### config.mk
export PLATFORM = ihp-sg13g2
export DESIGN_NAME = csr_file
export DESIGN_NICKNAME = d
export VERILOG_FILES = /design/src/rtl/csr_file.sv
export SDC_FILE = /design/constraint.sdc
export NUM_CORES = 1
export LEC_CHECK = 0
export BUFFER_PORTS_ARGS = -buffer_cell sg13g2_buf_1
export CAP_MARGIN = 20
export CELL_PAD_IN_SITES_DETAIL_PLACEMENT = 0
export CELL_PAD_IN_SITES_GLOBAL_PLACEMENT = 1
export CORE_MARGIN = 25
export CORE_UTILIZATION = 40
export DETAILED_ROUTE_END_ITERATION = 6
export HOLD_SLACK_MARGIN = 0.06
export PLACE_DENSITY = 0.81
export REMOVE_ABC_BUFFERS = 1
export SLEW_MARGIN = 30
export SYNTH_ARGS = -nofsm -noshare
export SYNTH_HDL_FRONTEND = slang
export SYNTH_SLANG_ARGS = --single-unit
### constraint.sdc
create_clock -name clk -period 5.7 [get_ports clk]
set_clock_uncertainty 0.15 [all_clocks]
set_input_delay 0.57 -clock clk [delete_from_list [all_inputs] [get_ports clk]]
set_output_delay 0.57 -clock clk [all_outputs]
set_load 0.005 [all_outputs]
### src/rtl/csr_file.sv
// Machine-mode CSR file: trap-controller port, Zicsr instruction port and 64-bit mcycle/minstret counters.
// Define CSR_COUNTERS_EN to build the counters; otherwise their addresses read 0 and ignore writes.
module csr_file (
    input  logic        clk,
    input  logic        rst,
    input  logic [11:0] trap_address,
    input  logic        trap_write_enable,
    input  logic [31:0] trap_write_data,
    output logic [31:0] trap_read_data,
    input  logic [11:0] csr_read_address,
    output logic [31:0] csr_read_data,
    input  logic        csr_write_enable,
    input  logic [11:0] csr_write_address,
    input  logic [31:0] csr_write_data,
    input  logic        retire_valid,
    output logic        csr_illegal
);

    localparam int unsigned XLEN = 32;
    localparam int unsigned AW   = 12;
    localparam int unsigned CW   = 64;

    localparam logic [AW-1:0] ADDR_MSTATUS   = 12'h300;
    localparam logic [AW-1:0] ADDR_MISA      = 12'h301;
    localparam logic [AW-1:0] ADDR_MIE       = 12'h304;
    localparam logic [AW-1:0] ADDR_MTVEC     = 12'h305;
    localparam logic [AW-1:0] ADDR_MSCRATCH  = 12'h340;
    localparam logic [AW-1:0] ADDR_MEPC      = 12'h341;
    localparam logic [AW-1:0] ADDR_MCAUSE    = 12'h342;
    localparam logic [AW-1:0] ADDR_MTVAL     = 12'h343;
    localparam logic [AW-1:0] ADDR_MIP       = 12'h344;
    localparam logic [AW-1:0] ADDR_MCYCLE    = 12'hB00;
    localparam logic [AW-1:0] ADDR_MCYCLEH   = 12'hB80;
    localparam logic [AW-1:0] ADDR_MINSTRET  = 12'hB02;
    localparam logic [AW-1:0] ADDR_MINSTRETH = 12'hB82;
    localparam logic [AW-1:0] ADDR_CYCLE     = 12'hC00;
    localparam logic [AW-1:0] ADDR_CYCLEH    = 12'hC80;
    localparam logic [AW-1:0] ADDR_INSTRET   = 12'hC02;
    localparam logic [AW-1:0] ADDR_INSTRETH  = 12'hC82;

    localparam logic [XLEN-1:0] MSTATUS_FIXED = 32'h0000_1800;
    localparam logic [XLEN-1:0] MSTATUS_WMASK = 32'h0000_0088;
    localparam logic [XLEN-1:0] MISA_VALUE    = 32'h4000_0100;
    localparam logic [XLEN-1:0] ALIGN4_MASK   = 32'hFFFF_FFFC;

`ifdef CSR_COUNTERS_EN
    localparam bit CNT_EN = 1'b1;
`else
    localparam bit CNT_EN = 1'b0;
`endif

    function automatic logic is_counter(input logic [AW-1:0] a);
        case (a)
            ADDR_MCYCLE, ADDR_MCYCLEH, ADDR_MINSTRET, ADDR_MINSTRETH,
            ADDR_CYCLE, ADDR_CYCLEH, ADDR_INSTRET, ADDR_INSTRETH: return 1'b1;
            default: return 1'b0;
        endcase
    endfunction

    function automatic logic is_impl(input logic [AW-1:0] a);
        case (a)
            ADDR_MSTATUS, ADDR_MISA, ADDR_MIE, ADDR_MTVEC, ADDR_MSCRATCH,
            ADDR_MEPC, ADDR_MCAUSE, ADDR_MTVAL, ADDR_MIP,
            12'hF11, 12'hF12, 12'hF13, 12'hF14: return 1'b1;
            default: return is_counter(a);
        endcase
    endfunction

    // Winning write for one address: {hit, data}; trap port takes priority
    function automatic logic [XLEN:0] wsel(
        input logic [AW-1:0]   a,
        input logic            t_en,
        input logic [AW-1:0]   t_a,
        input logic [XLEN-1:0] t_d,
        input logic            i_en,
        input logic [AW-1:0]   i_a,
        input logic [XLEN-1:0] i_d
    );
        if (t_en && (t_a == a)) return {1'b1, t_d};
        if (i_en && (i_a == a)) return {1'b1, i_d};
        return '0;
    endfunction

    logic [XLEN-1:0] mstatus_q;
    logic [XLEN-1:0] mie_q;
    logic [XLEN-1:0] mtvec_q;
    logic [XLEN-1:0] mscratch_q;
    logic [XLEN-1:0] mepc_q;
    logic [XLEN-1:0] mcause_q;
    logic [XLEN-1:0] mtval_q;

    logic inst_wr_ok;
    logic [XLEN:0] w_mstatus, w_mie, w_mtvec, w_mscratch, w_mepc, w_mcause, w_mtval;

    // Counter addresses are never flagged when the counters are not built
    always_comb begin
        csr_illegal = 1'b0;
        if (!is_impl(csr_read_address)) begin
            csr_illegal = 1'b1;
        end
        if (csr_write_enable) begin
            if (!is_impl(csr_write_address)) begin
                csr_illegal = 1'b1;
            end else if ((csr_write_address[11:10] == 2'b11) &&
                         (CNT_EN || !is_counter(csr_write_address))) begin
                csr_illegal = 1'b1;
            end
        end
    end

    assign inst_wr_ok = csr_write_enable && !csr_illegal &&
                        !(trap_write_enable && (trap_address == csr_write_address));

    assign w_mstatus  = wsel(ADDR_MSTATUS,  trap_write_enable, trap_address, trap_write_data,
                             inst_wr_ok, csr_write_address, csr_write_data);
    assign w_mie      = wsel(ADDR_MIE,      trap_write_enable, trap_address, trap_write_data,
                             inst_wr_ok, csr_write_address, csr_write_data);
    assign w_mtvec    = wsel(ADDR_MTVEC,    trap_write_enable, trap_address, trap_write_data,
                             inst_wr_ok, csr_write_address, csr_write_data);
    assign w_mscratch = wsel(ADDR_MSCRATCH, trap_write_enable, trap_address, trap_write_data,
                             inst_wr_ok, csr_write_address, csr_write_data);
    assign w_mepc     = wsel(ADDR_MEPC,     trap_write_enable, trap_address, trap_write_data,
                             inst_wr_ok, csr_write_address, csr_write_data);
    assign w_mcause   = wsel(ADDR_MCAUSE,   trap_write_enable, trap_address, trap_write_data,
                             inst_wr_ok, csr_write_address, csr_write_data);
    assign w_mtval    = wsel(ADDR_MTVAL,    trap_write_enable, trap_address, trap_write_data,
                             inst_wr_ok, csr_write_address, csr_write_data);

    always_ff @(posedge clk or posedge rst) begin
        if (rst) begin
            mstatus_q  <= '0;
            mie_q      <= '0;
            mtvec_q    <= '0;
            mscratch_q <= '0;
            mepc_q     <= '0;
            mcause_q   <= '0;
            mtval_q    <= '0;
        end else begin
            if (w_mstatus[XLEN])  mstatus_q  <= w_mstatus[XLEN-1:0] & MSTATUS_WMASK;
            if (w_mie[XLEN])      mie_q      <= w_mie[XLEN-1:0];
            if (w_mtvec[XLEN])    mtvec_q    <= w_mtvec[XLEN-1:0] & ALIGN4_MASK;
            if (w_mscratch[XLEN]) mscratch_q <= w_mscratch[XLEN-1:0];
            if (w_mepc[XLEN])     mepc_q     <= w_mepc[XLEN-1:0] & ALIGN4_MASK;
            if (w_mcause[XLEN])   mcause_q   <= w_mcause[XLEN-1:0];
            if (w_mtval[XLEN])    mtval_q    <= w_mtval[XLEN-1:0];
        end
    end

`ifdef CSR_COUNTERS_EN
    logic [CW-1:0] mcycle_q, minstret_q;
    logic [CW-1:0] mcycle_inc, minstret_inc;
    logic [XLEN:0] w_mcycle, w_mcycleh, w_minstret, w_minstreth;

    assign w_mcycle    = wsel(ADDR_MCYCLE,    trap_write_enable, trap_address, trap_write_data,
                              inst_wr_ok, csr_write_address, csr_write_data);
    assign w_mcycleh   = wsel(ADDR_MCYCLEH,   trap_write_enable, trap_address, trap_write_data,
                              inst_wr_ok, csr_write_address, csr_write_data);
    assign w_minstret  = wsel(ADDR_MINSTRET,  trap_write_enable, trap_address, trap_write_data,
                              inst_wr_ok, csr_write_address, csr_write_data);
    assign w_minstreth = wsel(ADDR_MINSTRETH, trap_write_enable, trap_address, trap_write_data,
                              inst_wr_ok, csr_write_address, csr_write_data);

    assign mcycle_inc   = mcycle_q + CW'(1);
    assign minstret_inc = minstret_q + CW'(retire_valid);

    // A low-half write suppresses the carry; a high-half write discards it
    always_ff @(posedge clk or posedge rst) begin
        if (rst) begin
            mcycle_q   <= '0;
            minstret_q <= '0;
        end else begin
            mcycle_q[XLEN-1:0]    <= w_mcycle[XLEN] ? w_mcycle[XLEN-1:0] : mcycle_inc[XLEN-1:0];
            mcycle_q[CW-1:XLEN]   <= w_mcycleh[XLEN] ? w_mcycleh[XLEN-1:0] :
                                     w_mcycle[XLEN]  ? mcycle_q[CW-1:XLEN] : mcycle_inc[CW-1:XLEN];
            minstret_q[XLEN-1:0]  <= w_minstret[XLEN] ? w_minstret[XLEN-1:0] : minstret_inc[XLEN-1:0];
            minstret_q[CW-1:XLEN] <= w_minstreth[XLEN] ? w_minstreth[XLEN-1:0] :
                                     w_minstret[XLEN]  ? minstret_q[CW-1:XLEN] : minstret_inc[CW-1:XLEN];
        end
    end
`else
    logic unused_retire;
    assign unused_retire = retire_valid;
`endif

    function automatic logic [XLEN-1:0] read_csr(input logic [AW-1:0] a);
        case (a)
            ADDR_MSTATUS:  return mstatus_q | MSTATUS_FIXED;
            ADDR_MISA:     return MISA_VALUE;
            ADDR_MIE:      return mie_q;
            ADDR_MTVEC:    return mtvec_q;
            ADDR_MSCRATCH: return mscratch_q;
            ADDR_MEPC:     return mepc_q;
            ADDR_MCAUSE:   return mcause_q;
            ADDR_MTVAL:    return mtval_q;
`ifdef CSR_COUNTERS_EN
            ADDR_MCYCLE,    ADDR_CYCLE:    return mcycle_q[XLEN-1:0];
            ADDR_MCYCLEH,   ADDR_CYCLEH:   return mcycle_q[CW-1:XLEN];
            ADDR_MINSTRET,  ADDR_INSTRET:  return minstret_q[XLEN-1:0];
            ADDR_MINSTRETH, ADDR_INSTRETH: return minstret_q[CW-1:XLEN];
`endif
            default:       return '0;
        endcase
    endfunction

    always_comb begin
        trap_read_data = read_csr(trap_address);
        csr_read_data  = read_csr(csr_read_address);
    end

endmodule

==> metrics.md, run 1 <==
| Metric | Value |
|---|---|
| Pwr dens | between 100 and 150 mW/mm^2 |
| Post-synthesis cell area | 0.02138 sq mm |
| Reg2Reg Depth | 3 |
| CORE AREA | 0.05225 sq mm |
| Worst path most repeated cell | buf_1 |
| Row cnt | 60 |
| WL/cell | 38.71 um |
| CP max-delay cell | nor3_1 |
| Resize count post-CTS | 0 |
| Initial DRC Count | 997 |
| Count leader, synth | nand2_1 |
| H-tree levels | 5 |
| Die footprint | 0.07908 sq mm |
| Area grow syn2layout | 10.35% |
| Arr. time, crit path | around 2.9 ns |
| Global-route wire length before repair | 94,400 um |
| Hold path cells | 2 |
| Min-delay src | mepc_q[22]$_DFFE_PP0P_ |
| Crit path max-delay family | simple AND/OR/NAND/NOR gates |
| Post-DP Area | 0.02208 sq mm |
| Largest net degree at the start of global routing | 17 |
| CP required | between 4 and 5 ns |
| Ranking of synthesized cells by area | dfrbpq_1 44%, a22oi_1 15%, nand2_1 12% |
| Slowest stage delay, CP | 0.70 ns |
| Critical-path cell list | buf_1, nand3b_1, or4_1, nor3_1, buf_1, buf_1, a221oi_1, o21ai_1, buf_1 |
| Cell-internal power | 2651 uW |
| Synth unique cells | 31 |
| R2R Path End | mtvec_q[3]$_DFFE_PP0P_ |
| Chip Width | about 280 um |
| Clk root buf | buf_8 |
| RSZ-0062 raised after global routing | false |
| Finished Cell Area | about 0.024 sq mm |
| Reg clk slew, reported paths | 0.03 ns |
| PortBufs | 168 |
| R2R setup slack | around 5 ns |
| Fin. Hold Viols | 0 |
| Mean Syn Cell Area | 14.66 sq um |
| Setup TNS | 0 ns |
| Initial antenna violation count | 0 |
| Post-Synthesis Cells | 1,459 |
| Most frequent cells after synthesis | 364 x nand2_1, 288 x a22oi_1, 190 x dfrbpq_1, 93 x o21ai_1, 92 x buf_2 |
| Tapcells | 0 |
| NetSw | 520.7 uW |
| Worst hold path type | reg2reg |
| Starting Density | 40.92% |
| Hold buffers post-CTS | 0 |
| Share of the synthesized area in the top cell type | between 40% and 50% |
| Layout fillers | around 3,200 |
| Setup-failing EPs final | 0 |
| Total of max-cap violations | 0 |
| Clock latency on the worst-skew pair | between 0.3 and 0.4 ns |
| Grt ovf | 0 |
| CTS buffer count | between 40 and 50 |
| Net count, final | 1,771 |
| Failing checks | fanout limit |
| Worst reg2reg startpoint | mtvec_q[3]$_DFFE_PP0P_ |
| #FFs+latches synth | 190 |
| Pwr Total | 3174 uW |
| CTS Buffer Depth | 3 |
| Static leakage | 1.891 uW |
| Max-Slew Margin vs Limit | between 60% and 70% |
| Peak Freq | 279.6 MHz |
| Worst Hold Slack | 0.1413 ns |
| Peak VDD IR | between 0.003 and 0.004 V |
| Final Wtd Congestion | 0.5374 |
| Vias per cell | ~7.3 |
| Vias in the first global route | 12,046 |
| GRT Util Overall | 10.33% |
| Top_reg_cell synth | dfrbpq_1 |
| Yosys warning count | 1 |
| Startpoint Class | input port |
| TritonCTS clock tree | built |
| Share of power burned in registers | 56.3% |
| Final ANT Viol Nets | 0 |
| Clk sink count | 190 |
| Gate power share | 3.7% |
| DPL Wire Length | 48,880 um |
| Post-synth top area cell | dfrbpq_1 |
| Routed WL | 64,480 um |
| Max-fanout violation count | 1 |
| Switching Share | 16.41% |
| Crit path max fanout | 8 |
| Seq/Total Area, Yosys | 43.55% |
| Post-Route Utilization | between 40% and 50% |
| Crit path kind | in2out |
| Vias | 12,138 |
| Number of remaining DRC errors | 0 |
| Hold path endpoint | mepc_q[22]$_DFFE_PP0P_ |
| Final Critical Period | ~3.6 ns |
| Worst-margin pin slew | 0.9078 ns |
| Final period utilization | 62.75% |
| Share of cells above drive strength 1 | 3.782% |
| Die H | 281.2 um |
| Status | complete, but fails checks |
| Critical Path End Type | output pin |
| Slew Limit Fails | 0 |
| Buf+Inv Stages, Crit Path | 4 |
| Clock power share | 40.0% |
| I/O pin count | 170 |
| Number of antenna diodes | 0 |
| TritonRoute pass-1 iters | 5 |
| Post CTS Setup Buffer Count | 0 |
-- routing by layer --
layer   vias to the layer above  GRT usage [%]  wire (um)
Metal3                      586          16.53      28850
Metal5                        -              0         40
Metal4                        6         0.5489       4358
Metal1                     5733              -          -
Metal2                     5813          25.14      31230
-- final cells by class --
| cell class | count | area, sq um | share of cell area [%] |
|---|---|---|---|
| Multi-Input combinational cell | 1041 | 10060 | 42.61 |
| Sequential cell | 190 | 9308 | 39.44 |
| Timing Repair Buffer | 342 | 2482 | 10.52 |
| Clock buffer | 49 | 1504 | 6.374 |
| Inverter | 42 | 237.7 | 1.007 |
| Clock inverter | 2 | 10.89 | 0.04613 |
-- worst register-to-register path, delay by kind of cell (launching register included) --
family | cells | stage delay, ns
flip-flops | 1 | 0.21
AO/OA/AOI/OAI | 2 | 0.18
AND/OR/NAND/NOR | 1 | 0.07
-- logic make-up (layout without fill, tap and decap cells) --
kind of cell,after synthesis,count (layout),synth area share (%)
buf+inv,228,435,9.457
simple gates,546,546,20.83
mux,42,42,3.565
compound gates,441,441,21.78
xor+xnor,12,12,0.8149
flops,190,190,43.55
-- how the worst max path moves through the flow --
stage	startpoint	end	slack, ns	depth (start not counted)
3_3_place_gp	csr_read_address[9]	csr_read_data[28]	2.18	9
6_report	csr_read_address[9]	csr_read_data[6]	2.12	9
3_5_place_dp	csr_read_address[9]	csr_read_data[28]	2.16	9
4_1_cts	csr_read_address[9]	csr_read_data[28]	2.17	9
2_1_floorplan	rst	mcause_q[0]$_DFFE_PP0P_	1.55	1
5_1_grt	csr_read_address[8]	csr_read_data[28]	1.99	9
-- flip-flops by register name, summed over array words and instances (netlist names) --
signal and count:
mtvec_q 30, mcause_q 32, mepc_q 30, mtval_q 32, mscratch_q 32, mstatus_q 2, mie_q 32
-- power by group through the flow --
stage / Sequential (uW) / Combinational [uW] / Clock (uW)
2_1_floorplan: 1810 / 39.4 / 0
5_1_grt: 1780 / 129 / 1320
4_1_cts: 1790 / 118 / 1260
3_5_place_dp: 1800 / 117 / 0
6_report: 1790 / 119 / 1270
3_3_place_gp: 1800 / 116 / 0
-- layout by cell type, fill, tap and decap left out, drive strengths merged --
cell type	count
nand2	364
a21o	11
a21oi	33
nor3	17
xnor2	12
nand3b	1
nand3	43
mux2	42
inv	44
a22oi	288
nor2	23
nor2b	27
nand4	15
a221oi	16
or3	4
o21ai	93
and2	8
or2	5
nand2b	17
buf	391
or4	6
and4	2
nor4	14
dfrbpq	190
-- through the flow --
stage | setup slack (ns) | std cells
3_5_place_dp | 2.162 | 1615
5_1_grt | 1.990 | 1666
4_1_cts | 2.166 | 1666
3_3_place_gp | 2.183 | 1615
6_report | 2.123 | 1666
2_1_floorplan | 1.548 | 1273
Note: power is estimated with default switching activity, not from simulation.
==> run 2: changes to the inputs <==
==> constraint.sdc (replaced) <==
create_clock -name clk -period 3.4 [get_ports clk]
set_clock_uncertainty 0.15 [all_clocks]
set_input_delay 0.34 -clock clk [delete_from_list [all_inputs] [get_ports clk]]
set_output_delay 0.34 -clock clk [all_outputs]
set_load 0.005 [all_outputs]
==> metrics.md, run 2 (same netlist as run 1, synthesis figures left out) <==
| Metric | Value |
|---|---|
| Slew Limit Fails | 0 (unchanged) |
| Worst Hold Slack | 0.09237 ns (-0.04888 ns) |
| Finished Layout Cells | 1,686 (+1.2%) |
| Resize count post-CTS | 0 (unchanged) |
| Post-DP Area | 0.02223 sq mm (+0.67%) |
| Vias | 12,337 (+1.6%) |
| Largest net degree at the start of global routing | 17 (unchanged) |
| TritonRoute pass-1 iters | 4 (-1) |
| Status | complete, but fails checks |
| Commonest non-fill, non-tap cells in the layout | 364 x nand2_1, 340 x buf_1, 288 x a22oi_1 |
| Reg clk slew, reported paths | 0.03 ns (about the same) |
| CP required | 2.91 ns (-2.07 ns) |
| Fin. Hold Viols | 0 (unchanged) |
| Pwr Total | 5331 uW (+68%) |
| Arr. time, crit path | 2.24 ns (-0.62 ns) |
| I/O pin count | 170 (unchanged) |
| Vias in the first global route | 12,024 (-0.18%) |
| Crit path max fanout | 8 (unchanged) |
| Pwr dens | 223.4 mW/mm^2 (+66%) |
| Max-Slew Margin vs Limit | 68.78% (+5.0 points) |
| Starting Density | 40.92% (unchanged) |
| Final Critical Period | approximately 2.7 ns |
| Clk sink count | 190 (unchanged) |
| Tapcells | 0 (unchanged) |
| Metal3 wire len | 30,250 um (+4.8%) |
| Net count, final | 1,791 (+1.1%) |
| Clock latency on the worst-skew pair | 0.37 ns (about the same) |
| Max-fanout violation count | 1 (unchanged) |
| Worst-margin pin slew | 0.7829 ns (-0.1249 ns) |
| PortBufs | 168 (unchanged) |
| Startpoint Class | input port |
| Post-Route Utilization | 45.66% (+0.50 points) |
| Multi-input gate area | 0.01006 sq mm (unchanged) |
| Final period utilization | 80.33% |
| Failing checks | fanout limit |
| Commonest non-fill, non-tap cell in the layout | nand2_1 |
| Initial antenna violation count | 0 (unchanged) |
| Metal2 WL | 30,920 um (-1.0%) |
| GRT Util Overall | 10.54% (+0.21 points) |
| TritonCTS clock tree | built |
| Area grow syn2layout | 11.57% |
| Setup-failing EPs final | 0 (unchanged) |
| Routed WL | 65,650 um (+1.8%) |
| Placed cells | 1,628 (+0.80%) |
| CTS Buffer Depth | 3 (unchanged) |
| H-tree levels | 5 (unchanged) |
| Reg area | 0.009308 sq mm (unchanged) |
| Finished Cell Area | 0.02386 sq mm (+1.1%) |
| Worst hold path type | in2reg |
| CORE AREA | 0.05225 sq mm (unchanged) |
| CTS buffer count | 49 (unchanged) |
| Initial DRC Count | 938 (-5.9%) |
| Final Wtd Congestion | 0.5391 (+0.32%) |
| Critical Path End Type | output pin |
| Number of antenna diodes | 0 (unchanged) |
| Peak Freq | around 370 MHz |
| WL/cell | 38.94 um (+0.60%) |
| Chip Width | 281.2 um (unchanged) |
| Metal4 WL | 4449 um (+2.1%) |
| Number of remaining DRC errors | 0 (unchanged) |
| Clk root buf | buf_8 |
| RSZ-0062 raised after global routing | false |
| Peak VDD IR | 0.007448 V (+94%) |
| Row cnt | 60 (unchanged) |
| Total of max-cap violations | 0 (unchanged) |
| DPL Wire Length | 50,130 um (+2.6%) |
| Static leakage | 1.880 uW (-0.60%) |
| Die H | 281.2 um (unchanged) |
| Global-route wire length before repair | 95,760 um (+1.4%) |
| Final ANT Viol Nets | 0 (unchanged) |
| Grt ovf | 0 (unchanged) |
| Layout fillers | 3,215 (-0.19%) |
| Crit path kind | in2out |
| Share of cells above drive strength 1 | 4.626% (+0.84 points) |
| Vias per cell | 7.317 (+0.43%) |
| Die footprint | 0.07908 sq mm (unchanged) |
[run 2: cell types whose count changed in the layout (fill, tap and decap cells not counted), sizes merged]
cell / before / now
buf: 391 / 404
dlygate4sd3: 0 / 7
[run 2: path summary, 6_finish.rpt]
| check | start | endpoint | slack [ns] | cells past startpoint |
|---|---|---|---|---|
| worst max-delay path | csr_read_address[9] | csr_read_data[28] | 0.67 | 8 |
| worst min-delay path | csr_write_data[2] | mtval_q[2]$_DFFE_PP0P_ | 0.09 | 3 |
| worst max register to register | mtvec_q[3]$_DFFE_PP0P_ | mtvec_q[3]$_DFFE_PP0P_ | 2.67 | 3 |
| worst min register to register | mcause_q[14]$_DFFE_PP0P_ | mcause_q[14]$_DFFE_PP0P_ | 0.15 | 2 |
| max in group asynchronous | rst | mcause_q[22]$_DFFE_PP0P_ | 1.90 | 6 |
| min in group asynchronous | rst | mepc_q[29]$_DFFE_PP0P_ | 0.16 | 2 |
[run 2: report_power, final]
| group | internal, uW | switching (uW) |
|---|---|---|
| sequential | 2990 | 5.33 |
| combinational | 61.4 | 144 |
| clock | 1400 | 732 |
[run 2: layout make-up]
| type | count | share of cell area, % |
|---|---|---|
| flip-flops and latches | 190 | 39.01 |
| inverters | 42 | 0.9962 |
| clock inverters | 2 | 0.04563 |
| repair buffers | 362 | 11.50 |
| clock buffers | 49 | 6.304 |
| multi-input cells | 1041 | 42.14 |
[run 2: per-layer routing]
metal | part of all wire (%) | vias up | track usage (%)
Metal2 | 47 | 5957 | 25.53
Metal1 | - | 5773 | -
Metal4 | 6.8 | 10 | 0.3197
Metal3 | 46 | 597 | 17.16
Metal5 | 0.050 | - | 0
[run 2: what timing repair did]
item | CTS | global route
hold buffers | 7 | 0
hold endpoints to repair | 6 | 0
endpoints found under the setup margin | 0 | 0
setup buffers | 0 | 0
[run 2: critical path, stage by stage]
cell and delay, ns:
buf_1 0.07, nand3b_1 0.24, or4_1 0.34, nor2_1 0.63, buf_2 0.31, a221oi_1 0.10
o21ai_1 0.08, buf_1 0.12
[run 2: through the flow]
step / setup TNS, ns / worst slack, ns
finish: 0 / 0.6689
global route: 0 / 0.5231
CTS: 0 / 0.6988
detailed placement: 0 / 0.6470
global placement: 0 / 0.6990
floorplan: -99.09 / -0.5215
==> run 3: changes to the inputs <==
--- a/config.mk
+++ b/config.mk
@@ -13,7 +13,7 @@
 export CORE_UTILIZATION = 40
 export DETAILED_ROUTE_END_ITERATION = 6
 export HOLD_SLACK_MARGIN = 0.06
-export PLACE_DENSITY = 0.81
+export PLACE_DENSITY = 0.84
 export REMOVE_ABC_BUFFERS = 1
 export SLEW_MARGIN = 30
 export SYNTH_ARGS = -nofsm -noshare
==> constraint.sdc (replaced) <==
create_clock -name clk -period 2.4 [get_ports clk]
set_clock_uncertainty 0.15 [all_clocks]
set_input_delay 0.24 -clock clk [delete_from_list [all_inputs] [get_ports clk]]
set_output_delay 0.24 -clock clk [all_outputs]
set_load 0.005 [all_outputs]
==> metrics.md, run 3 (same netlist as run 1, synthesis figures left out) <==
| Metric | Value |
|---|---|
| Chip Width | 281.2 um (unchanged) |
| Share of cells above drive strength 1 | 6.423% (+1.8 points) |
| GRT Util Overall | 10.76% (+0.22 points) |
| Placed cells | 1,659 (+1.9%) |
| Row cnt | 60 (unchanged) |
| Buf+Inv Stages, Crit Path | 5 (+2) |
| Vias | 12,984 (+5.2%) |
| Slew Limit Fails | 0 (unchanged) |
| Static leakage | 1.805 uW (-4.0%) |
| Final Wtd Congestion | 0.5307 (-1.6%) |
| CTS buffer count | 49 (unchanged) |
| Pwr dens | 295.2 mW/mm^2 (+32%) |
| RSZ-0062 raised after global routing | false |
| Critical Path Stages | 12 (+4) |
| Crit path max-delay family | buffers and inverters |
| Grt ovf | 0 (unchanged) |
| Starting Density | 40.92% (unchanged) |
| Initial antenna violation count | 0 (unchanged) |
| Vias per cell | 7.189 (-1.7%) |
| Post-Route Utilization | 49.25% (+3.6 points) |
| Clk root buf | buf_8 |
| Worst hold path type | reg2reg |
| H-tree levels | 5 (unchanged) |
| Reg clk slew, reported paths | 0.03 ns (about the same) |
| Peak VDD IR | 0.01061 V (+42%) |
| Clock latency on the worst-skew pair | 0.37 ns (about the same) |
| Final period utilization | 95.52% |
| DPL Wire Length | 50,960 um (+1.7%) |
| Failing checks | fanout limit |
| Worst-margin pin slew | 0.3695 ns (-0.4134 ns) |
| Initial DRC Count | 1,251 (+33%) |
| Tapcells | 0 (unchanged) |
| R2R setup slack | 1.31 ns (-1.36 ns) |
| Area grow syn2layout | 20.35% |
| Startpoint Class | input port |
| TritonCTS clock tree | built |
| CP max-delay cell | dlygate4sd3_1 |
| Worst path most repeated cell | buf_1 |
| Total of max-cap violations | 0 (unchanged) |
| Clk sink count | 190 (unchanged) |
| Number of antenna diodes | 0 (unchanged) |
| Max-fanout violation count | 1 (unchanged) |
| Final Critical Period | 2.292 ns |
| Number of remaining DRC errors | 0 (unchanged) |
| Final ANT Viol Nets | 0 (unchanged) |
| TritonRoute pass-1 iters | 5 (+1) |
| Commonest non-fill, non-tap cells in the layout | 364 x nand2_1, 335 x buf_1, 288 x a22oi_1 |
| Finished Layout Cells | 1,806 (+7.1%) |
| CORE AREA | 0.05225 sq mm (unchanged) |
| Global-route wire length before repair | 98,090 um (+2.4%) |
| Net count, final | 1,911 (+6.7%) |
| CP required | 2.50 ns (-0.41 ns) |
| Status | complete, but fails checks |
| Arr. time, crit path | 2.40 ns (+0.16 ns) |
| I/O pin count | 170 (unchanged) |
| Max-Slew Margin vs Limit | 85.26% (+16 points) |
| Fin. Hold Viols | 0 (unchanged) |
| WL/cell | 37.29 um (-4.2%) |
| Peak Freq | 436.2 MHz |
| Slowest stage delay, CP | 0.43 ns (-0.20 ns) |
| Reg2Reg Depth | 4 (+1) |
| Largest net degree at the start of global routing | 17 (unchanged) |
| Die H | 281.2 um (unchanged) |
| Routed WL | 67,350 um (+2.6%) |
| Crit path max fanout | 7 (-1) |
| Post CTS Setup Buffer Count | 0 (unchanged) |
| CTS Buffer Depth | 3 (unchanged) |
| Crit path kind | in2reg |
| Hold path cells | 2 (-1) |
| Vias in the first global route | 12,504 (+4.0%) |
| Critical Path End Type | flip-flop |
| PortBufs | 168 (unchanged) |
| Commonest non-fill, non-tap cell in the layout | nand2_1 |
| Critical-path cell list | buf_1, or3_1, or3_1, nor4_2, nor4_1, buf_1, nor4_2, buf_2, buf_1, a22oi_1, dlygate4sd3_1, nand2_1 |
| Die footprint | 0.07908 sq mm (unchanged) |
| Setup-failing EPs final | 0 (unchanged) |
-- run 3: final timing paths --
kind	startpoint	to
setup / recovery	csr_read_address[5]	mtval_q[1]$_DFFE_PP0P_
hold / removal	mscratch_q[22]$_DFFE_PP0P_	mscratch_q[22]$_DFFE_PP0P_
setup reg to reg	mtvec_q[7]$_DFFE_PP0P_	mtvec_q[7]$_DFFE_PP0P_
hold reg to reg	mscratch_q[22]$_DFFE_PP0P_	mscratch_q[22]$_DFFE_PP0P_
max in group asynchronous	rst	mscratch_q[23]$_DFFE_PP0P_
min in group asynchronous	rst	mtval_q[29]$_DFFE_PP0P_
-- run 3: power breakdown --
group | internal [uW] | switching (uW)
logic | 140 | 211
clock network | 1980 | 1020
registers | 4230 | 7.83
total | 6350 | 1240
-- run 3: stage by stage --
step | TNS, ns | cell area, sq um | power, uW | hold slack [ns] | worst slack [ns]
after floorplan | -382.77 | 19600 | 4404 | 0.1181 | -1.422
after global placement | 0 | 22630 | 4552 | 0.1314 | 0.1406
after detailed placement | 0 | 22630 | 4556 | 0.1371 | 0.1009
after CTS | 0 | 25720 | 7574 | 0.1446 | 0.09617
after global routing | 0 | 25740 | 7742 | 0.1587 | 0.05100
final | 0 | 25740 | 7597 | 0.1417 | 0.1075
-- run 3: worst min-delay path: stages, from the launching register on --
cell and delay, ns:
dfrbpq_1 0.18, nand2_1 0.04, nand2_1 0.04
-- run 3: area by class of cell --
type                       count  area [sq um]
inverter                      42         237.7
clock inverter                 2         10.89
clock buffer                  49          1504
sequential                   190          9308
multi-input combinational   1041         10070
fill                        3082         26520
timing repair buffer         482          4603
-- run 3: metal layers --
layer   track usage [%]  wire, um  share of wire [%]  up-vias
Metal2            26.43     31950                 47     6131
Metal4           0.4317      5242                7.8       10
Metal1                -         -                  -     6032
Metal5          0.04717       135               0.20        -
Metal3            17.10     30020                 45      811
-- run 3: timing repair --
action | in CTS | in global routing
setup endpoints to repair | 0 | 15
endpoints found under the hold margin | 190 | 0
resized for setup | 0 | 3
hold buffers | 96 | 0
